## src/rtl/memory_bus_arbiter.sv

```systemverilog
// memory_bus_arbiter
//   Shares one memory handshake (EN, R_W, MFC) between the fetch and execute FSMs. One requester
//   owns the bus at a time, ties are broken round-robin, MFC is routed back to the owner only, and
//   accesses that hang without MFC are aborted after TIMEOUT_CYCLES cycles (0 disables the abort).
// Ports
//   clock, reset          : rising-edge clock, asynchronous active-low reset
//   if_req/if_rw          : fetch request (held until if_mfc consumed) and direction, 1=read
//   ex_req/ex_rw          : execute request and direction
//   MFC                   : memory function complete
//   EN, R_W               : memory enable and direction (owner's latched rw)
//   if_gnt/ex_gnt         : bus ownership, also selects whose MAR/MDR controls drive the bus
//   if_mfc/ex_mfc         : one-cycle completion pulse to the owner
//   timeout_err           : one-cycle pulse when an access is aborted on timeout
//   busy                  : high whenever the arbiter is not idle
module memory_bus_arbiter #(
  parameter int unsigned TIMEOUT_CYCLES = 15,
  parameter int unsigned CNT_W          = 8
) (
  input  logic clock,
  input  logic reset,
  input  logic if_req,
  input  logic if_rw,
  input  logic ex_req,
  input  logic ex_rw,
  input  logic MFC,
  output logic EN,
  output logic R_W,
  output logic if_gnt,
  output logic ex_gnt,
  output logic if_mfc,
  output logic ex_mfc,
  output logic timeout_err,
  output logic busy
);

  typedef enum logic [1:0] {StIdle, StGrant, StAccess, StRelease} state_e;

  localparam logic OwnerIf = 1'b0;
  localparam logic OwnerEx = 1'b1;

  localparam logic [CNT_W-1:0] TimeoutVal = CNT_W'(TIMEOUT_CYCLES);
  localparam bit               TimeoutOn  = (TIMEOUT_CYCLES != 0);

  state_e           state_q, state_d;
  logic             owner_q, owner_d;
  logic             last_q, last_d;
  logic             rw_q, rw_d;
  logic [CNT_W-1:0] cnt_q, cnt_d;
  logic [CNT_W-1:0] cnt_inc;
  logic             owner_req;
  logic             mfc_hit, err_hit;

  logic en_d, rw_out_d, if_gnt_d, ex_gnt_d, if_mfc_d, ex_mfc_d, err_d, busy_d;

  assign owner_req = (owner_q == OwnerEx) ? ex_req : if_req;
  assign cnt_inc   = cnt_q + CNT_W'(1);

  always_comb begin
    state_d = state_q;
    owner_d = owner_q;
    last_d  = last_q;
    rw_d    = rw_q;
    cnt_d   = cnt_q;
    mfc_hit = 1'b0;
    err_hit = 1'b0;

    unique case (state_q)
      StIdle: begin
        if (if_req || ex_req) begin
          // On a tie the requester that did not own the bus last time wins.
          if (if_req && ex_req) owner_d = ~last_q;
          else                  owner_d = ex_req ? OwnerEx : OwnerIf;
          last_d  = owner_d;
          rw_d    = (owner_d == OwnerEx) ? ex_rw : if_rw;
          state_d = StGrant;
        end
      end
      StGrant: begin
        cnt_d   = '0;
        state_d = StAccess;
      end
      StAccess: begin
        // A withdrawn request aborts silently; MFC beats a coincident timeout.
        if (!owner_req) begin
          state_d = StIdle;
        end else if (MFC) begin
          mfc_hit = 1'b1;
          state_d = StRelease;
        end else if (TimeoutOn && (cnt_inc == TimeoutVal)) begin
          err_hit = 1'b1;
          state_d = StRelease;
        end else begin
          cnt_d = cnt_inc;
        end
      end
      StRelease: begin
        if (!owner_req) state_d = StIdle;
      end
      default: state_d = StIdle;
    endcase

    // Outputs are registered, so they are derived from the next state.
    busy_d   = (state_d != StIdle);
    en_d     = (state_d == StAccess);
    rw_out_d = busy_d & rw_d;
    if_gnt_d = busy_d & (owner_d == OwnerIf);
    ex_gnt_d = busy_d & (owner_d == OwnerEx);
    if_mfc_d = mfc_hit & (owner_d == OwnerIf);
    ex_mfc_d = mfc_hit & (owner_d == OwnerEx);
    err_d    = err_hit;
  end

  always_ff @(posedge clock or negedge reset) begin
    if (!reset) begin
      state_q     <= StIdle;
      owner_q     <= OwnerIf;
      last_q      <= OwnerEx;
      rw_q        <= 1'b0;
      cnt_q       <= '0;
      EN          <= 1'b0;
      R_W         <= 1'b0;
      if_gnt      <= 1'b0;
      ex_gnt      <= 1'b0;
      if_mfc      <= 1'b0;
      ex_mfc      <= 1'b0;
      timeout_err <= 1'b0;
      busy        <= 1'b0;
    end else begin
      state_q     <= state_d;
      owner_q     <= owner_d;
      last_q      <= last_d;
      rw_q        <= rw_d;
      cnt_q       <= cnt_d;
      EN          <= en_d;
      R_W         <= rw_out_d;
      if_gnt      <= if_gnt_d;
      ex_gnt      <= ex_gnt_d;
      if_mfc      <= if_mfc_d;
      ex_mfc      <= ex_mfc_d;
      timeout_err <= err_d;
      busy        <= busy_d;
    end
  end

endmodule

```

## config.mk

```make
export PLATFORM = asap7
export DESIGN_NAME = memory_bus_arbiter
export DESIGN_NICKNAME = d
export VERILOG_FILES = /design/src/rtl/memory_bus_arbiter.sv
export SDC_FILE = /design/constraint.sdc
export NUM_CORES = 1
export LEC_CHECK = 0
export ABC_AREA = 1
export CORE_MARGIN = 3
export CORE_UTILIZATION = 45
export CORNER = WC
export DETAILED_ROUTE_END_ITERATION = 16
export DONT_BUFFER_PORTS = 1
export PLACE_DENSITY = 0.63
export SLEW_MARGIN = 15
export SYNTH_ARGS = -nofsm -noshare
export SYNTH_HDL_FRONTEND = slang
export SYNTH_SLANG_ARGS = --single-unit
```

## constraint.sdc

```tcl
# times in ps, capacitances in fF
create_clock -name clock -period 1050 [get_ports clock]
set_input_delay 210 -clock clock [delete_from_list [all_inputs] [get_ports clock]]
set_output_delay 210 -clock clock [all_outputs]
set_load 10 [all_outputs]
```

-- Word level (Yosys, flattened, before mapping)
Cells that the tools add are included.
- reduce and logical (&&, ||, !) cells: 7
- equal/unequal tests: 8
- $add $sub $neg: 1
- muxes and demuxes: 27
- bitwise gates (word level): 7
- operator list (operator ; number):
    two-way mux 8 bit ; 3
    two-way mux 1 bit ; 17
    one-hot mux 8 bit (2 select lines) ; 1
    two-way mux 2 bit ; 5
    adder 8 x 1 -> 8 bit, second input constant ; 1
    equality test 8 x 4 -> 1 bit, second input constant ; 1
    one-hot mux 2 bit (4 select lines) ; 1
    equality test 2 bit, second input constant ; 3
    != test 2 bit, second input constant ; 3
    bitwise AND 1 bit ; 5
    AND reduction 4 bit ; 1
    nonzero test 2 bit ; 2
    equality test 2 x 1 -> 1 bit, second input constant ; 1
    zero test 2 bit ; 1
    inverter 1 bit ; 2
    AND reduction 2 bit ; 1
    logical AND 1 bit ; 1
    logical OR 1 bit ; 1
- input port bits: 7
- bits in registers: 21
- word-level logic and storage cells: 63
- output and inout bits: 8

-- Longest topological paths before layout
Gate-level depths: netlist of the first run.
- word-level depth: 8
- mapped depth: 10
- mapped depth without buffers: 9

-- Worst setup path after synthesis of the first run
Ideal clock, no wire load.
- path kind: in2reg
- from: in ex_req
- to: reg cnt_q[6]
- stages: 9
- setup time: 37.9 ps
- arrival time: 450.0 ps
- required time: 1012.1 ps
- path buffers: 1
- path slack: 562.1 ps
- path through: INVx1 -> NOR2x1 -> OAI21x1 -> INVx1 -> AO21x1 -> BUFx3 -> INVx2 -> OAI21x1 -> OAI21x1
- longest elaborated chain between the ends: 3
- RTL lines (item ; line ; text):
    from (decl) ; 23 ; input logic ex_req,
    two-way mux 1 bit ; 55 ; assign owner_req = (owner_q == OwnerEx) ? ex_req : if_req;
    != test 2 bit (no source line) ; -- ;
    AND reduction 4 bit (no source line) ; -- ;
    to (signal assigned) ; 133 ; cnt_q <= cnt_d;
    to (decl) ; 48 ; logic [CNT_W-1:0] cnt_q, cnt_d;
Every way passes these cells.
A chain may end at the register's enable or synchronous reset.

-- Worst setup path after layout of the first run
- from: reg R_W
- to: out R_W
- RTL lines (item ; line ; text):
    from (decl) ; 27 ; output logic R_W,
    from (signal assigned) ; 135 ; R_W <= rw_out_d;
No word-level cell between the ends.

==> results.md, run 1 <==
- Post-CTS sizing: 0
- Family with the most delay on the worst path: flip-flops
- Tot GR Track Use: 2.51%
- Sw Share: between 50% and 60%
- Worst slew margin: between 50 and 60%
- Status: finished clean
- Crit path kind: reg -> out
- Pwr Total: 0.0788 mW
- Top-area cell type share of the netlist area: 43.3%
- Skew-Pair Late Insertion Delay: 71 ps
- Max cap viols: 0
- Arrival @ worst endpoint: 253 ps
- Tcrit/Tclk final: between 40% and 50%
- Setup TNS: 0 ps
- Final Core Density: 55.1%
- Buf/Inv on CP: 1
- Global-route wire length before repair: around 490 um
- Sequential area share after synthesis: between 40% and 50%
- Post-DP Area: ~20 um2
- Detailed Routing Iterations Pass 1: 2
- CTS H-tree lvls: 1
- Most frequent cells after synthesis: 31 x INVx1, 22 x OAI21x1, 21 x DFFASRHQNx1, 12 x NOR2x1
- Final setup vio count: 0
- Count leader, synth: INVx1
- Worst VDD drop: 1.30 mV
- Synth warnings: 1
- Clock transition at path regs: roughly 57 ps
- Worst EP required: roughly 840 ps
- Crit. End Element: output port
- DR WL/cell: 1.40 um
- P_sw: 0.0411 mW
- Asr flop ratio synth: 100%
- Slew Limit Fails: 0
- Path category of the worst min-delay check: reg -> reg
- Vias in the first global route: 1032
- Clk sinks: 21
- P_int: 0.0375 mW
- Final setup skew: 7.34 ps
- CORE AREA: 37.5 um2
- Post-synthesis cell area: 18.4 um2
- RSZ-0062 raised after global routing: no
- CTS root buffer: BUFx2
- Pre-CTS setup slack: 533 ps
- Starting density of the core: between 40 and 50%
- Vias per cell: 5.32
- Worst-margin pin slew: 159 ps
- Synthesized instance count: 140
- # nets final: 169
- Min cycle time layout: 463 ps
- Via count: 1091
- Die Footprint: 154 um2
- Fraction of final layout cells sized beyond drive strength 1: 15.5%
- Area growth syn-to-layout: 12.5%
- Fmax achieved: around 2.2 GHz
- Setup ws final: around 600 ps
- Final HPWL DP: 237 um
- Maximum fanout along the worst path: 1
- CTS max path bufs: 2
- I/O pin total: 15
- Post-route ant nets: 0
- ANT cells: 0
- Seq pwr share: 33.3%
- Pwr dens: 3810 mW/mm2
- Final cell area excluding filler cells: 20.7 um2
- Final WL: 287 um
- Die width: 12.4 um
- Die Height: 12.4 um
- Hold buffers post-CTS: 0
- Power share of the clock group: 14.1%
- Critical Path Source Type: register
- CTS tree: built
- Grt total ovfl: 0
- RD Place Congestion: 0.464
- CTS buffer count: 3
- Primary FF master, synth: DFFASRHQNx1
- Largest net degree at the start of global routing: 22
- Drt drc: 0
- FP Rows: 22
- Yosys reg bits: 21
- Post-CTS Repair Setup Buffers: 0
- Worst R2R Setup Slack: 606 ps
- LEAKAGE: 175 nW
- Area leader, netlist: DFFASRHQNx1
- Hold Fails Final Rpt: 0
- CP max stage delay: 99 ps
- Area contributors post-synth: DFFASRHQNx1 43%, OAI21x1 14%, INVx1 7.4%, NOR2x1 5.7%, NOR2x2 5.6%
- CP max stage cell: DFFASRHQNx1
- I/O Buffers: 0
- Syn Area/Cell: 0.131 um2
- DRT iter0 DRCs: 13
- Synth unique cells: 20
- CP cell instances: INVx1
- Logic gate share of total power: 52.6%
==> cell usage in the layout (no fill, tap or decap) <==
cell type | netlist | routed
NAND3x1 | 1 | 1
BUFx10 | 0 | 1
AND2x2 | 5 | 5
AOI21x1 | 3 | 3
TIEHIx1 | 1 | 21
OR3x1 | 4 | 4
DFFASRHQNx1 | 21 | 21
AO21x1 | 9 | 9
AND3x1 | 1 | 1
OA21x2 | 1 | 1
NOR3x1 | 2 | 2
INVx2 | 5 | 5
INVx1 | 31 | 31
OAI21x1 | 22 | 22
NAND2x1 | 9 | 9
NOR2x2 | 7 | 7
BUFx2 | 1 | 3
NAND2x2 | 3 | 3
NOR2x1 | 12 | 12
==> worst paths after layout <==
path / depth (start not counted) / end / start
worst max-delay path: 1 / R_W / R_W
worst min-delay path: 1 / rw_q / rw_q
worst max register to register: 8 / cnt_q[7] / cnt_q[1]
worst min register to register: 1 / rw_q / rw_q
max in group asynchronous: 0 / last_q / reset
min in group asynchronous: 0 / last_q / reset
==> power groups by stage <==
stage	sequential, mW	combinational, mW	clock (mW)
CTS	0.0263	0.0422	0.0114
detailed placement	0.0268	0.0421	0
global route	0.0267	0.0443	0.0120
global placement	0.0268	0.0418	0
finish	0.0262	0.0415	0.0111
floorplan	0.0263	0.0406	0
==> worst register-to-register path, delay by kind of cell, from the launching register on <==
| family | cells | stage delay [ps] |
|---|---|---|
| and+or+nand+nor | 5 | 162 |
| AOI/OAI and AO/OA | 3 | 128 |
| DFF | 1 | 128 |
==> layer usage <==
layer	share of wire (%)	routed length, um	track usage (%)	vias to the layer above
M1	-	-	-	443
M2	42	121	5.80	597
M3	45	129	4.38	40
M4	7.0	20	0.941	11
M5	5.6	16	1.20	0
M6	0	0	0	0
M7	0	0	0	-
==> cells by family after synthesis <==
family	share of synthesized area (%)
other cells	0.238
simple gates	25.3
flops	43.3
buf+inv	10.5
compound gates	20.7
==> through the flow <==
step | std cells | hold WS [ps]
after floorplan | 160 | 75.1
after global placement | 201 | 78.3
after detailed placement | 201 | 78.0
after CTS | 205 | 77.7
after global routing | 205 | 78.1
final | 205 | 76.8
==> area by class of cell <==
type | instances | area, um2
clock buffer | 4 | 0.423
fill | 200 | 16.8
sequential | 21 | 7.96
tie | 21 | 0.919
multi-input combinational | 79 | 8.46
tap | 44 | 1.28
inverter | 36 | 1.65
==> registers in the layout, summed over array words and instances, names as in the netlist <==
name,count
owner_q,1
cnt_q,8
ex_mfc,1
timeout_err,1
if_gnt,1
state_q,2
ex_gnt,1
EN,1
busy,1
if_mfc,1
last_q,1
R_W,1
rw_q,1
No activity file was read; power rests on OpenSTA's default activity.
==> run 2, diff against run 1 <==
==> constraint.sdc (replaced) <==
# times in ps, capacitances in fF
create_clock -name clock -period 439 [get_ports clock]
set_input_delay 87.8 -clock clock [delete_from_list [all_inputs] [get_ports clock]]
set_output_delay 87.8 -clock clock [all_outputs]
set_load 10 [all_outputs]
==> run 2 against run 1 <==
Against the previous run: final cell count grew 2.9%; die area did not move; global-route usage about the same; clock-buffer cell count unchanged; worst setup slack worse by 570 ps; utilization rose by 1.4 points; first-iteration DRC count is 23% lower; register-to-register slack worse by 580 ps; sequential cell count stayed put.
==> results.md, run 2 (synthesis results as in run 1) <==
- Die Footprint: 154 um2
- Worst R2R Setup Slack: 21 ps
- # placed instances: 205
- Worst slew margin: between 40% and 50%
- Crit. End Element: register
- RSZ-0062 raised after global routing: no
- Final setup vio count: 0
- Worst VDD drop: approximately 3.3 mV
- Final std cells w/o fill: 211
- Clk sinks: 21
- CTS H-tree lvls: 1
- Post-route ant nets: 0
- RD Place Congestion: 0.464
- Vias in the first global route: about 1100
- Final setup skew: about 7.8 ps
- Fraction of final layout cells sized beyond drive strength 1: 18.6%
- Top Registers: cnt_q (8), state_q (2)
- I/O Buffers: 0
- Fmax achieved: between 2 and 2.5 GHz
- Status: finished clean
- Maximum fanout along the worst path: 9
- Detailed Routing Iterations Pass 1: 2
- Most common cell after layout, fill and taps aside: INVx1
- Setup TNS: 0 ps
- Global-route wire length before repair: 505 um
- Starting density of the core: 49.0%
- DRT iter0 DRCs: 10
- Final WL: 307 um
- Routed length on M2: 119 um
- R2r worst-path depth: 9
- Skew-Pair Late Insertion Delay: 71 ps
- Drt drc: 0
- LEAKAGE: between 150 and 200 nW
- # nets final: 175
- Die width: 12.4 um
- Path category of the worst min-delay check: in -> async
- CTS max path bufs: 2
- Die Height: ~12 um
- Most frequent cells in the layout: 31 x INVx1, 22 x OAI21x1, 21 x DFFASRHQNx1, 21 x TIEHIx1, 12 x NOR2x1
- Area growth syn-to-layout: 15.4%
- M4 wire len: around 23 um
- ANT cells: 0
- I/O pin total: 15
- Via count: 1119
- Detail Route M3 WL: 146 um
- Max cap viols: 0
- Tcrit/Tclk final: 95.3%
- Arrival @ worst endpoint: 460 ps
- Crit path kind: reg -> reg
- Worst r2r dst: cnt_q[1]
- Largest register FFs: 8
- Tot GR Track Use: under 10%
- Critical Path Source Type: register
- CTS buffer count: 3
- Worst EP required: 481 ps
- CTS tree: built
- Vias per cell: roughly 5.3
- Pwr dens: slightly above 9000 mW/mm2
- Slew Limit Fails: 0
- Clock transition at path regs: 59 ps
- CTS root buffer: BUFx2
- Min cycle time layout: 418 ps
- Final HPWL DP: 253 um
- Grt total ovfl: 0
- Largest net degree at the start of global routing: 22
- Worst-margin pin slew: 161 ps
- DR WL/cell: 1.45 um
- CORE AREA: roughly 38 um2
- Hold Fails Final Rpt: 0
- FP Rows: 22
- Largest register by flop count: cnt_q
- Launching point of the worst reg2reg path: cnt_q[0]
==> run 2: cell count changes in the layout (fill, tap and decap cells not counted), sizes merged <==
cell	before	now
BUF	4	10
==> run 2: per-layer routing <==
layer | part of all wire (%) | vias up | track usage (%)
M2 | 39 | 610 | 5.48
M6 | 0 | 0 | 0
M4 | 7.5 | 11 | 1.05
M7 | 0 | - | 0
M5 | 5.2 | 0 | 1.12
M1 | - | 455 | -
M3 | 48 | 43 | 4.81
==> run 2: critical path, cell delays in order, from the launching register on <==
cell and delay (ps):
DFFASRHQNx1 133, NOR2x2 38, NAND2x2 27, NOR2x2 30, NOR2x2 23, NOR2x2 25, INVx2 17, AOI21x1 26
NAND2x2 40, OAI21x1 26
==> run 2: layout make-up <==
cell class | instances | area [um2]
Fill cell | 223 | 16.3
Multi-Input combinational cell | 79 | 8.46
Sequential cell | 21 | 7.96
Inverter | 36 | 1.66
Tap cell | 44 | 1.28
Tie cell | 21 | 0.919
Timing Repair Buffer | 6 | 0.510
Clock buffer | 4 | 0.423
==> run 2: worst max path at each step <==
stage / startpoint / to / slack, ps
after floorplan: cnt_q[1] / cnt_q[6] / 49
after global placement: cnt_q[0] / cnt_q[0] / 15
after detailed placement: cnt_q[0] / cnt_q[0] / 6
after CTS: cnt_q[0] / cnt_q[1] / 0.3
after global routing: cnt_q[0] / cnt_q[1] / 0.1
final: cnt_q[0] / cnt_q[1] / 21
==> run 2: timing repair <==
action,CTS,global route
pin swaps,1,1
setup endpoints to repair,2,9
setup buffers,0,1
gates resized for setup,0,1
endpoints found under the hold margin,21,0
hold buffers,1,0
==> run 2: per-stage QoR <==
stage | hold WS (ps) | util (%) | power, mW | area, um2 | setup slack [ps]
floorplan | 45.0 | - | 0.160 | 19.3 | 48.6
global placement | 50.2 | 54.8 | 0.166 | 20.6 | 15.4
detailed placement | 50.4 | 54.8 | 0.167 | 20.6 | 6.17
CTS | 23.8 | 56.1 | 0.194 | 21.1 | 0.289
global route | 22.6 | 56.5 | 0.206 | 21.2 | 0.143
finish | 24.9 | 56.5 | 0.196 | 21.2 | 20.8
==> run 2: power by group <==
group | internal [mW] | switching [mW] | total (mW)
Clock | 0.0130 | 0.0140 | 0.0270
Combinational | 0.0284 | 0.0793 | 0.108
Sequential | 0.0532 | 0.00819 | 0.0615
==> run 3, diff against run 2 <==
--- a/config.mk
+++ b/config.mk
@@ -6,12 +6,12 @@
 export NUM_CORES = 1
 export LEC_CHECK = 0
 export ABC_AREA = 1
+export BUFFER_PORTS_ARGS = -buffer_cell BUFx2_ASAP7_75t_R
 export CORE_MARGIN = 3
 export CORE_UTILIZATION = 45
 export CORNER = WC
 export DETAILED_ROUTE_END_ITERATION = 16
-export DONT_BUFFER_PORTS = 1
-export PLACE_DENSITY = 0.63
+export PLACE_DENSITY = 0.66
 export SLEW_MARGIN = 15
 export SYNTH_ARGS = -nofsm -noshare
 export SYNTH_HDL_FRONTEND = slang
==> run 3 against run 2 <==
Against the previous run: hold slack worse by 0.66 ps; non-clock buffer count is 14 higher; sequential share of layout area is 1.7 points lower; fmax is 2.5% higher; largest cell class unchanged; clock-buffer cell count stayed put; critical endpoint is now cnt_q[5].
==> results.md, run 3 (synthesis results as in run 1) <==
- Crit. End Element: register
- Pwr dens: 9150 mW/mm2
- Grt total ovfl: 0
- FP Rows: 22
- CTS tree: built
- Drt drc: 0
- Hold buffers post-CTS: 0
- Vias per cell: around 5.3
- Critical Path Source Type: register
- Final setup skew: 7.52 ps
- Global-route wire length before repair: 539 um
- Worst-margin pin slew: 142 ps
- Setup TNS: 0 ps
- Final setup vio count: 0
- CTS buffer count: 3
- Die Height: between 10 and 15 um
- Crit path kind: reg -> reg
- RD Place Congestion: between 0.4 and 0.5
- Die width: between 10 and 15 um
- CTS H-tree lvls: 1
- Largest register by flop count: cnt_q
- Worst VDD drop: 3.44 mV
- Largest net degree at the start of global routing: 22
- Clk sinks: 21
- Slew Limit Fails: 0
- Largest register FFs: 8
- DRT iter0 DRCs: 14
- Clock transition at path regs: 59 ps
- ANT cells: 0
- Status: finished clean
- Via count: roughly 1200
- # nets final: 189
- Final HPWL DP: 260 um
- Final Core Density: 59.2%
- Max cap viols: 0
- Tot GR Track Use: 2.73%
- Vias in the first global route: 1177
- Worst slew margin: a little under three fifths
- Die Footprint: 154 um2
- Area growth syn-to-layout: 20.9%
- Path category of the worst min-delay check: in -> async
- LEAKAGE: slightly above 200 nW
- DR WL/cell: 1.41 um
- Fmax achieved: around 2.5 GHz
- RSZ-0062 raised after global routing: no
- I/O pin total: 15
- Tcrit/Tclk final: between 90 and 100%
- Skew-Pair Late Insertion Delay: ~71 ps
- Fraction of final layout cells sized beyond drive strength 1: 24.9%
- Most common cell after layout, fill and taps aside: INVx1
- CORE AREA: 37.5 um2
- CTS max path bufs: 2
- Maximum fanout along the worst path: 9
- Most frequent cells in the layout: 31 x INVx1, 22 x OAI21x1, 22 x BUFx2, 21 x DFFASRHQNx1, 21 x TIEHIx1
- Worst EP required: about 480 ps
- Hold Fails Final Rpt: 0
- Min cycle time layout: ~410 ps
- # placed instances: 220
- Detailed Routing Iterations Pass 1: 2
- Final std cells w/o fill: 225
- Starting density of the core: 49.0%
- Top Registers: cnt_q (8), state_q (2)
- I/O Buffers: 14
- CTS root buffer: BUFx2
- Final WL: 318 um
- Arrival @ worst endpoint: roughly 450 ps
- Post-route ant nets: 0
[run 3: cell count changes in the layout (fill, tap and decap cells not counted)]
cell | before | now
INVx2 | 4 | 5
INVx3 | 1 | 0
BUFx2 | 8 | 22
[run 3: final timing paths]
check	slack, ps	from	cells past startpoint	to
max in group asynchronous	337	reset	1	last_q
setup / recovery	31	cnt_q[1]	9	cnt_q[5]
hold / removal	24	reset	1	cnt_q[2]
min in group clock	54	MFC	3	timeout_err
hold reg to reg	77	rw_q	1	rw_q
setup reg to reg	31	cnt_q[1]	9	cnt_q[5]
[run 3: routing by layer]
layer | vias to the layer above | GRT usage, % | wire length, um | part of all wire (%)
M3 | 45 | 5.35 | 156 | 49
M5 | 0 | 1.49 | 23 | 7.2
M4 | 13 | 0.837 | 19 | 6.0
M6 | 0 | 0 | 0 | 0
M2 | 647 | 5.64 | 119 | 37
M7 | - | 0 | 0 | 0
M1 | 483 | - | - | -
[run 3: report_power, final]
| group | switching, mW | total [mW] | internal [mW] |
|---|---|---|---|
| logic | 0.0817 | 0.115 | 0.0336 |
| registers | 0.00760 | 0.0609 | 0.0532 |
| clock network | 0.0139 | 0.0269 | 0.0130 |
| total | 0.103 | 0.203 | 0.0999 |
[run 3: layout make-up]
class                           count  area [um2]
Fill cell                         207        15.3
Multi-Input combinational cell     79        8.46
Sequential cell                    21        7.96
Inverter                           36        1.65
Timing Repair Buffer               20        1.53
Tap cell                           44        1.28
Tie cell                           21       0.919
Clock buffer                        4       0.423
[run 3: critical path: stages, from the launching register on]
cell	delay, ps
DFFASRHQNx1	111
BUFx2	46
INVx1	24
NAND2x1	29
NOR3x1	28
NAND2x1	24
AOI21x1	22
AOI21x1	28
NAND2x2	40
OAI21x1	26
[run 3: per-stage QoR]
stage               hold slack (ps)  total power, mW  area, um2  worst slack, ps
floorplan                      45.0            0.160       19.3             48.6
global placement               78.2            0.174       21.7             29.5
detailed placement             79.4            0.175       21.7             15.2
CTS                            26.4            0.201       22.1             8.91
global route                   25.6            0.213       22.2             12.0
finish                         24.3            0.203       22.2             31.1
[run 3: timing repair]
| action | in CTS | in global routing |
|---|---|---|
| setup endpoints to repair | 0 | 7 |
| resized for setup | 0 | 0 |
| endpoints found under the hold margin | 0 | 0 |
| setup buffers | 0 | 1 |
